<file path="config.mk">
export PLATFORM = asap7
export DESIGN_NAME = gen_gamma_encoder
export DESIGN_NICKNAME = d
export VERILOG_FILES = /design/src/rtl/gen_gamma_pkg.sv /design/src/rtl/gen_gamma_core.sv /design/src/rtl/gen_gamma_encoder.sv
export SDC_FILE = /design/constraint.sdc
export NUM_CORES = 1
export LEC_CHECK = 0
export BUFFER_PORTS_ARGS = -buffer_cell BUFx4_ASAP7_75t_R
export CAP_MARGIN = 30
export CORE_ASPECT_RATIO = 2
export CORE_UTILIZATION = 52
export CORNER = TC
export CTS_CLUSTER_DIAMETER = 30
export CTS_CLUSTER_SIZE = 14
export DETAILED_ROUTE_END_ITERATION = 10
export GPL_TIMING_DRIVEN = 0
export HOLD_SLACK_MARGIN = 10.0
export MAX_ROUTING_LAYER = M5
export PLACE_DENSITY = 0.87
export SYNTH_ARGS = -nofsm -noshare
export SYNTH_HDL_FRONTEND = slang
export SYNTH_HIERARCHICAL = 1
export SYNTH_MINIMUM_KEEP_SIZE = 0
export SYNTH_SLANG_ARGS = --single-unit
</file>
<file path="constraint.sdc">
# times in ps, capacitances in fF
create_clock -name clk -period 330 [get_ports clk]
set_clock_uncertainty 10 [all_clocks]
set_input_delay 33 -clock clk [delete_from_list [all_inputs] [get_ports clk]]
set_output_delay 33 -clock clk [all_outputs]
set_load 0.5 [all_outputs]
</file>
<file path="src/rtl/gen_gamma_pkg.sv">
// Shared types and defaults for the gamma encoder.
//   gg_state_t  : encoder control state (IDLE, KEYED, RUN)
//   GG_SIZE_DEF : default plaintext / gamma width
package gen_gamma_pkg;

  localparam int unsigned GG_SIZE_DEF = 8;

  typedef enum logic [1:0] {
    IDLE  = 2'd0,
    KEYED = 2'd1,
    RUN   = 2'd2
  } gg_state_t;

endpackage

</file>
<file path="src/rtl/gen_gamma_core.sv">
// Key and gamma registers with the gamma-step adder.
//   clk, rst_n : clock, asynchronous active-low reset
//   load       : latch nk into both key and gamma (takes priority over step)
//   step       : advance gamma by the key, mod 2^SIZE
//   nk         : key input, sampled only on load
//   gamma      : current gamma value
module gen_gamma_core
  import gen_gamma_pkg::*;
#(
  parameter int unsigned SIZE = GG_SIZE_DEF
) (
  input  logic            clk,
  input  logic            rst_n,
  input  logic            load,
  input  logic            step,
  input  logic [SIZE-1:0] nk,
  output logic [SIZE-1:0] gamma
);

  logic [SIZE-1:0] key_q;
  logic [SIZE-1:0] gamma_q;

  always_ff @(posedge clk or negedge rst_n) begin
    if (!rst_n) begin
      key_q   <= '0;
      gamma_q <= '0;
    end else if (load) begin
      key_q   <= nk;
      gamma_q <= nk;
    end else if (step) begin
      gamma_q <= gamma_q + key_q;
    end
  end

  assign gamma = gamma_q;

endmodule

</file>
<file path="src/rtl/gen_gamma_encoder.sv">
// Gamma stream encoder: md = pd + gamma as a SIZE+1 bit sum, gamma advancing
// by the key after every accepted word.
//   clk, rst_n         : clock, asynchronous active-low reset
//   set0, set1         : key load / run enable (set0 has priority)
//   nk                 : key, sampled while set0=1
//   pd, pd_valid       : plaintext input, pd_ready is combinational
//   md, md_valid       : registered ciphertext output, md_ready from downstream
//   wcnt               : words accepted since the last key load
module gen_gamma_encoder
  import gen_gamma_pkg::*;
#(
  parameter int unsigned SIZE = GG_SIZE_DEF
) (
  input  logic            clk,
  input  logic            rst_n,
  input  logic            set0,
  input  logic            set1,
  input  logic [SIZE-1:0] nk,
  input  logic [SIZE-1:0] pd,
  input  logic            pd_valid,
  output logic            pd_ready,
  output logic [SIZE:0]   md,
  output logic            md_valid,
  input  logic            md_ready,
  output logic [SIZE-1:0] wcnt
);

  localparam logic [SIZE-1:0] WCNT_ONE = SIZE'(1);

  gg_state_t       state_q;
  logic [SIZE:0]   md_q;
  logic            md_valid_q;
  logic [SIZE-1:0] wcnt_q;
  logic [SIZE-1:0] gamma;
  logic [SIZE:0]   sum;
  logic            accept;

  // A key load on the same edge as a handshake discards the word.
  assign pd_ready = (state_q == RUN) && (!md_valid_q || md_ready);
  assign accept   = pd_valid && pd_ready && !set0;
  assign sum      = {1'b0, pd} + {1'b0, gamma};

  gen_gamma_core #(
    .SIZE (SIZE)
  ) u_core (
    .clk   (clk),
    .rst_n (rst_n),
    .load  (set0),
    .step  (accept),
    .nk    (nk),
    .gamma (gamma)
  );

  always_ff @(posedge clk or negedge rst_n) begin
    if (!rst_n) begin
      state_q    <= IDLE;
      md_q       <= '0;
      md_valid_q <= 1'b0;
      wcnt_q     <= '0;
    end else if (set0) begin
      state_q    <= KEYED;
      md_valid_q <= 1'b0;
      wcnt_q     <= '0;
    end else begin
      if (accept) begin
        md_q       <= sum;
        md_valid_q <= 1'b1;
        wcnt_q     <= wcnt_q + WCNT_ONE;
      end else if (md_valid_q && md_ready) begin
        md_valid_q <= 1'b0;
      end
      case (state_q)
        KEYED:   if (set1) state_q <= RUN;
        RUN:     if (!set1) state_q <= KEYED;
        default: state_q <= state_q;
      endcase
    end
  end

  assign md       = md_q;
  assign md_valid = md_valid_q;
  assign wcnt     = wcnt_q;

endmodule

</file>
# After elaboration in Yosys (flattened, before gate mapping)
# Index checks and enable logic that the tools add are counted.
# classes
addsub	3
n_reduce_logical	12
bitwise_logic	1
mux	11
eq_ne	4
# ops
cell	n
8-bit two-way mux	4
8-bit by 8-bit adder with 9-bit output	1
8-bit by 1-bit adder with 8-bit output, second input constant	1
8-bit adder	1
2-bit two-way mux	3
3-bit inequality test, second input constant	2
3-bit nonzero test	2
1-bit logical AND	4
2-bit one-hot mux with 2 select lines	1
1-bit two-way mux	3
3-bit AND reduction	1
2-bit by 1-bit == test with 1-bit output, second input constant	1
2-bit == test, second input constant	1
1-bit logical NOT	2
2-bit AND reduction	1
2-bit nonzero test	1
1-bit logical OR	1
1-bit NOT	1
# totals
inputBits	22
elab_cells	37
ff_bits	36
output_inout_bits	19

# Depth between registers and ports, before layout
# depth
ltp_word	7
ltp_mapped	10
mapped_depth_nobuf	8

# Cells and area by module
# Netlist, hierarchy kept.
# modules_own_cells
mod	area_per_inst_um2	cells_each	n_inst
gen_gamma_encoder	19.391	141	1
gen_gamma_core	16.461	119	1

# Worst setup path after synthesis
# OpenSTA, ideal clock, no wires.
# synth_path
path_type	register -> register
start	register md_valid_q, in the netlist md_valid
end	register u_core.gamma_q[7], in the netlist u_core/gamma[7]
arrival_ps	341.6
path_buffers	3
period_less_slack_ps	372.2
setup_time_ps	20.6
stages_incl_launch_ff	10
slack_ps	-42.2
path_cell_list	DFFASRHQNx1 > NOR2x1 > OR5x1 > BUFx2 > INVx1 > BUFx3 > BUFx2 > AND5x1 > OA31x2 > AO221x2
# synth_between
elab_chain_len	6
# synth_lines
item	line_no	rtl
start, declared	gen_gamma_encoder.sv:32	logic md_valid_q;
start signal, assigned	gen_gamma_encoder.sv:58	md_valid_q <= 1'b0;
start signal, assigned	gen_gamma_encoder.sv:62	md_valid_q <= 1'b0;
start signal, assigned	gen_gamma_encoder.sv:67	md_valid_q <= 1'b1;
1-bit logical NOT	gen_gamma_encoder.sv:39	assign pd_ready = (state_q == RUN) && (!md_valid_q || md_ready);
1-bit logical OR	gen_gamma_encoder.sv:39	
1-bit logical AND	gen_gamma_encoder.sv:39	
1-bit logical AND (2 in a row)	gen_gamma_encoder.sv:40	assign accept = pd_valid && pd_ready && !set0;
named net accept	gen_gamma_encoder.sv:36	logic accept;
2-bit nonzero test (no line)	-	
end signal, assigned	gen_gamma_core.sv:29	gamma_q <= nk;
end signal, assigned	gen_gamma_core.sv:31	gamma_q <= gamma_q + key_q;
end, declared	gen_gamma_core.sv:21	logic [SIZE-1:0] gamma_q;
# The timed path passes the listed nets, and every way through them passes these cells.
# A chain may end at the register's enable or synchronous reset.

# Final worst setup path
# layout_path
start	register state_q[0]
end	register u_core.gamma_q[7], in the netlist u_core/gamma[7]
# layout_between
elab_chain_len	5
# layout_lines
item	line_no	rtl
start, declared	gen_gamma_encoder.sv:30	gg_state_t state_q;
start signal, assigned	gen_gamma_encoder.sv:75	default: state_q <= state_q;
2-bit == test	gen_gamma_encoder.sv:39	
1-bit logical AND	gen_gamma_encoder.sv:39	
1-bit logical AND (2 in a row)	gen_gamma_encoder.sv:40	
named net accept	gen_gamma_encoder.sv:36	
2-bit nonzero test (no line)	-	
# The timed path passes the listed nets, and every way through them passes these cells.

==> flow_metrics.py <==
metrics = {
    "logic_synthesis": {
        "share_of_the_yosys_chip_area_belonging_to_registers": 0.381,
        "synth_cell_type_count": 38,
        "yosys_warnings": 33,
        "netlist_top_cells_count": "INVx1_ASAP7_75t_R (42), DFFASRHQNx1_ASAP7_75t_R (36), AND2x2_ASAP7_75t_R (24)",
        "synthTopCellsByArea": "DFFASRHQNx1_ASAP7_75t_R (38%), AND2x2_ASAP7_75t_R (5.9%), XNOR2x2_ASAP7_75t_R (5.8%)",
        "synth-seq-cells": 36,
        "netlist.area_leader.share": 0.381,
        "synthesis.area_sq_um": 35.9,
        "async_flop_share": 1.00,
        "netlist_instances": 260,
        "post_synth.cell_area_avg_sq_um": 0.138,
        "yosys.area.top_type": "DFFASRHQNx1_ASAP7_75t_R",
        "synthMostInstantiatedCell": "INVx1_ASAP7_75t_R",
        "postSynth.topFlopCell": "DFFASRHQNx1_ASAP7_75t_R",
    },
    "detailed_routing": {
        "drt_pre_antenna_iters": 3,
        "num_vias": 2568,
        "post-route-drc-count": 0,
        "wl_um": 645,
        "ant_nets": 0,
        "detail_route.vias_per_cell": 5.73,
        "routed_wire_length_per_instance_um": 1.44,
        "drt_iter0_markers": 19,
    },
    "setup_path": {
        "timing.critical_path.from_type": "flop",
        "critical_path.top_delay_family": "compound AO/OA/AOI/OAI gates",
        "worstPathBufferInverterCount": 5,
        "cp_data_required_time_ps": 358,
        "crit_fanout": 10,
        "worst_path_max_delay_cell": "DFFASRHQNx1_ASAP7_75t_R",
        "crit_chain": "INVx2, OR5x1, BUFx6f, INVx2, BUFx6f, BUFx12f, NAND2x1, AOI221x1, OA31x2, AO221x2",
        "worst_path_largest_cell_delay_ps": 71,
        "worst-endpoint-arrival_ps": 350,
        "timing.critical_path.to_type": "flop",
        "worstSetupPathType": "reg2reg",
    },
    "place": {
        "place.detailed.hpwl_um": 503,
        "numPlacedInstances": 420,
        "placement.setup.worst_slack_ps": -19.4,
        "port_buffers": 40,
        "gp_congestion": 0.513,
    },
    "finish": {
        "diodes": 0,
        "share_of_layout_cells_above_drive_strength_1": 0.448,
        "stdcell_count": 448,
        "multi_input_area_sq_um": 20.0,
        "sequential_cell_area_sq_um": 13.6,
        "flow.area_growth_from_synthesis_pct": 30.7,
        "final.fill_count": 344,
        "finish.net_count": 386,
    },
    "floorplan": {
        "die_h_um": 13.7,
        "die_footprint_sq_um": 108,
        "horizontal_extent_of_the_die_um": 7.87,
        "initial_core_util": 0.529,
        "placementRows": 43,
        "floorplan.io_pins": 41,
        "fp.coreArea_sq_um": 67.7,
    },
    "global_routing": {
        "gr-total-overflow": 0,
        "first_global_vias": 2516,
        "gr-usage-all-layers": 0.101,
        "global_route_wire_length_before_repair_um": 1080,
        "grt_start_max_net_pins": 37,
    },
    "timing": {
        "period_needed_ps": 322,
        "setup-violations-final": 0,
        "hold_viol_final": 0,
        "pins_over_slew_limit": 0,
        "fin_setup_tns_ps": 0,
        "timing.max_slew.rel_slack": 0.507,
        "fmax_ghz": 3.11,
        "timing.final.crit_share": 0.976,
        "hold_slack_ps": 15.8,
        "actual_slew_at_the_worst_max_slew_pin_ps": 158,
        "timing.final.ws_setup_ps": 7.96,
        "rsz0062_at_grt": "yes",
    },
    "cts": {
        "htree_num_levels": 2,
        "clkTransAtPathRegs_ps": 22,
        "insertion_delay_ps": 55,
        "ctsLongestPathBuffers": 2,
        "cts_inserted_buffers": 5,
        "cts.sink_count": 36,
        "clock_tree_from_tritoncts": "done",
        "root_buffer": "BUFx4_ASAP7_75t_R",
    },
    "power_and_ir_drop": {
        "power.leakage_nw": 34.7,
        "power_density_nw_per_um2": 7940,
        "ir_drop_v": 0.00812,
    },
    "worst_hold_path": {
        "min_path_type": "in2reg",
    },
    "outcome": {
        "outcome": "finished, final reports clean",
    },
    "run": {
        "timing.max_cap.violations": 0,
    },
}
[cell families after synthesis]
kind of cell               synth area share
and+or+nand+nor                       0.227
AOI/OAI and AO/OA                     0.188
buffers and inverters                0.0638
DFF                                   0.381
xor gates and xnor gates             0.0943
adders and majority gates            0.0443
other                               0.00244
[layer usage]
| metal | part of all wire | wire, um | vias to the layer above | GRT usage |
|---|---|---|---|---|
| M5 | 0.040 | 26 | 0 | 0.0309 |
| M3 | 0.59 | 382 | 115 | 0.188 |
| M1 | - | - | 1029 | - |
| M4 | 0.070 | 45 | 25 | 0.0199 |
| M2 | 0.29 | 189 | 1399 | 0.130 |
| M6 | 0 | 0 | 0 | - |
| M7 | 0 | 0 | - | - |
[where the power goes]
group,total (mW),switching (mW),internal (mW)
logic,0.150,0.0614,0.0887
clock network,0.0839,0.0408,0.0431
registers,0.138,0.0150,0.123
[state kept, by name (all words and copies together), names as in the netlist]
| register | cells |
|---|---|
| md_valid | 1 |
| md | 9 |
| wcnt | 8 |
| state_q | 2 |
| u_core/key_q | 8 |
| u_core/gamma | 8 |
[placed cells by master, fill, tap and decap left out, types with 7 or more instances in the layout]
cell	Yosys	layout
BUFx4_ASAP7_75t_R	0	45
INVx1_ASAP7_75t_R	42	39
DFFASRHQNx1_ASAP7_75t_R	36	36
TIEHIx1_ASAP7_75t_R	2	36
AND2x2_ASAP7_75t_R	24	24
BUFx2_ASAP7_75t_R	5	19
AO21x1_ASAP7_75t_R	17	17
NOR2x1_ASAP7_75t_R	13	13
XNOR2x2_ASAP7_75t_R	13	13
NAND2x1_ASAP7_75t_R	13	13
OR2x2_ASAP7_75t_R	10	10
MAJx2_ASAP7_75t_R	9	9
AND3x1_ASAP7_75t_R	8	8
OA211x2_ASAP7_75t_R	7	7
OR4x1_ASAP7_75t_R	7	7
XOR2x2_ASAP7_75t_R	7	7
[repair_timing]
item / CTS / global route
setup buffers: 4 / 2
pin swaps: 4 / 1
gates resized for setup: 3 / 0
hold endpoints to repair: 46 / 3
hold buffers: 12 / 3
endpoints found under the setup margin: 2 / 3
[worst reg2reg max path: cells and delay by family (launching register included)]
kind / cells / stage delay [ps]
buffers and inverters: 5 / 81
AOI/OAI and AO/OA: 3 / 80
and+or+nand+nor: 2 / 63
DFF: 1 / 71
[final cells by class]
| cell class | instances | share of cell area |
|---|---|---|
| Buffer | 6 | 0.0165 |
| Timing Repair Buffer | 61 | 0.122 |
| Sequential cell | 36 | 0.291 |
| Multi-Input combinational cell | 174 | 0.427 |
| Tie cell | 36 | 0.0336 |
| Clock buffer | 7 | 0.0168 |
| Inverter | 42 | 0.0401 |
| Tap cell | 86 | 0.0535 |
[worst paths after layout]
kind                                   startpoint                          end  slack, ps  cells after the start
max                        state_q[0]$_DFFE_PN0P_  u_core/gamma[7]$_DFFE_PN0P_          8                     10
min                                         nk[3]  u_core/gamma[3]$_DFFE_PN0P_         16                      4
max reg2reg                state_q[0]$_DFFE_PN0P_  u_core/gamma[7]$_DFFE_PN0P_          8                     10
min reg2reg                     md[8]$_DFFE_PN0P_            md[8]$_DFFE_PN0P_         48                      1
max in group asynchronous                   rst_n          wcnt[5]$_DFFE_PN0P_        244                      3
min in group asynchronous                   rst_n            md[1]$_DFFE_PN0P_         29                      3
[metrics by stage]
step           cell area, sq um  utilization  total power, mW
4_1_cts                    46.5        0.686            0.372
3_3_place_gp               44.3        0.655            0.284
3_5_place_dp               44.3        0.655            0.287
5_1_grt                    46.9        0.692            0.386
6_report                   46.9        0.692            0.372
2_1_floorplan              37.7            -            0.245
No activity file was read; power rests on OpenSTA's default activity.
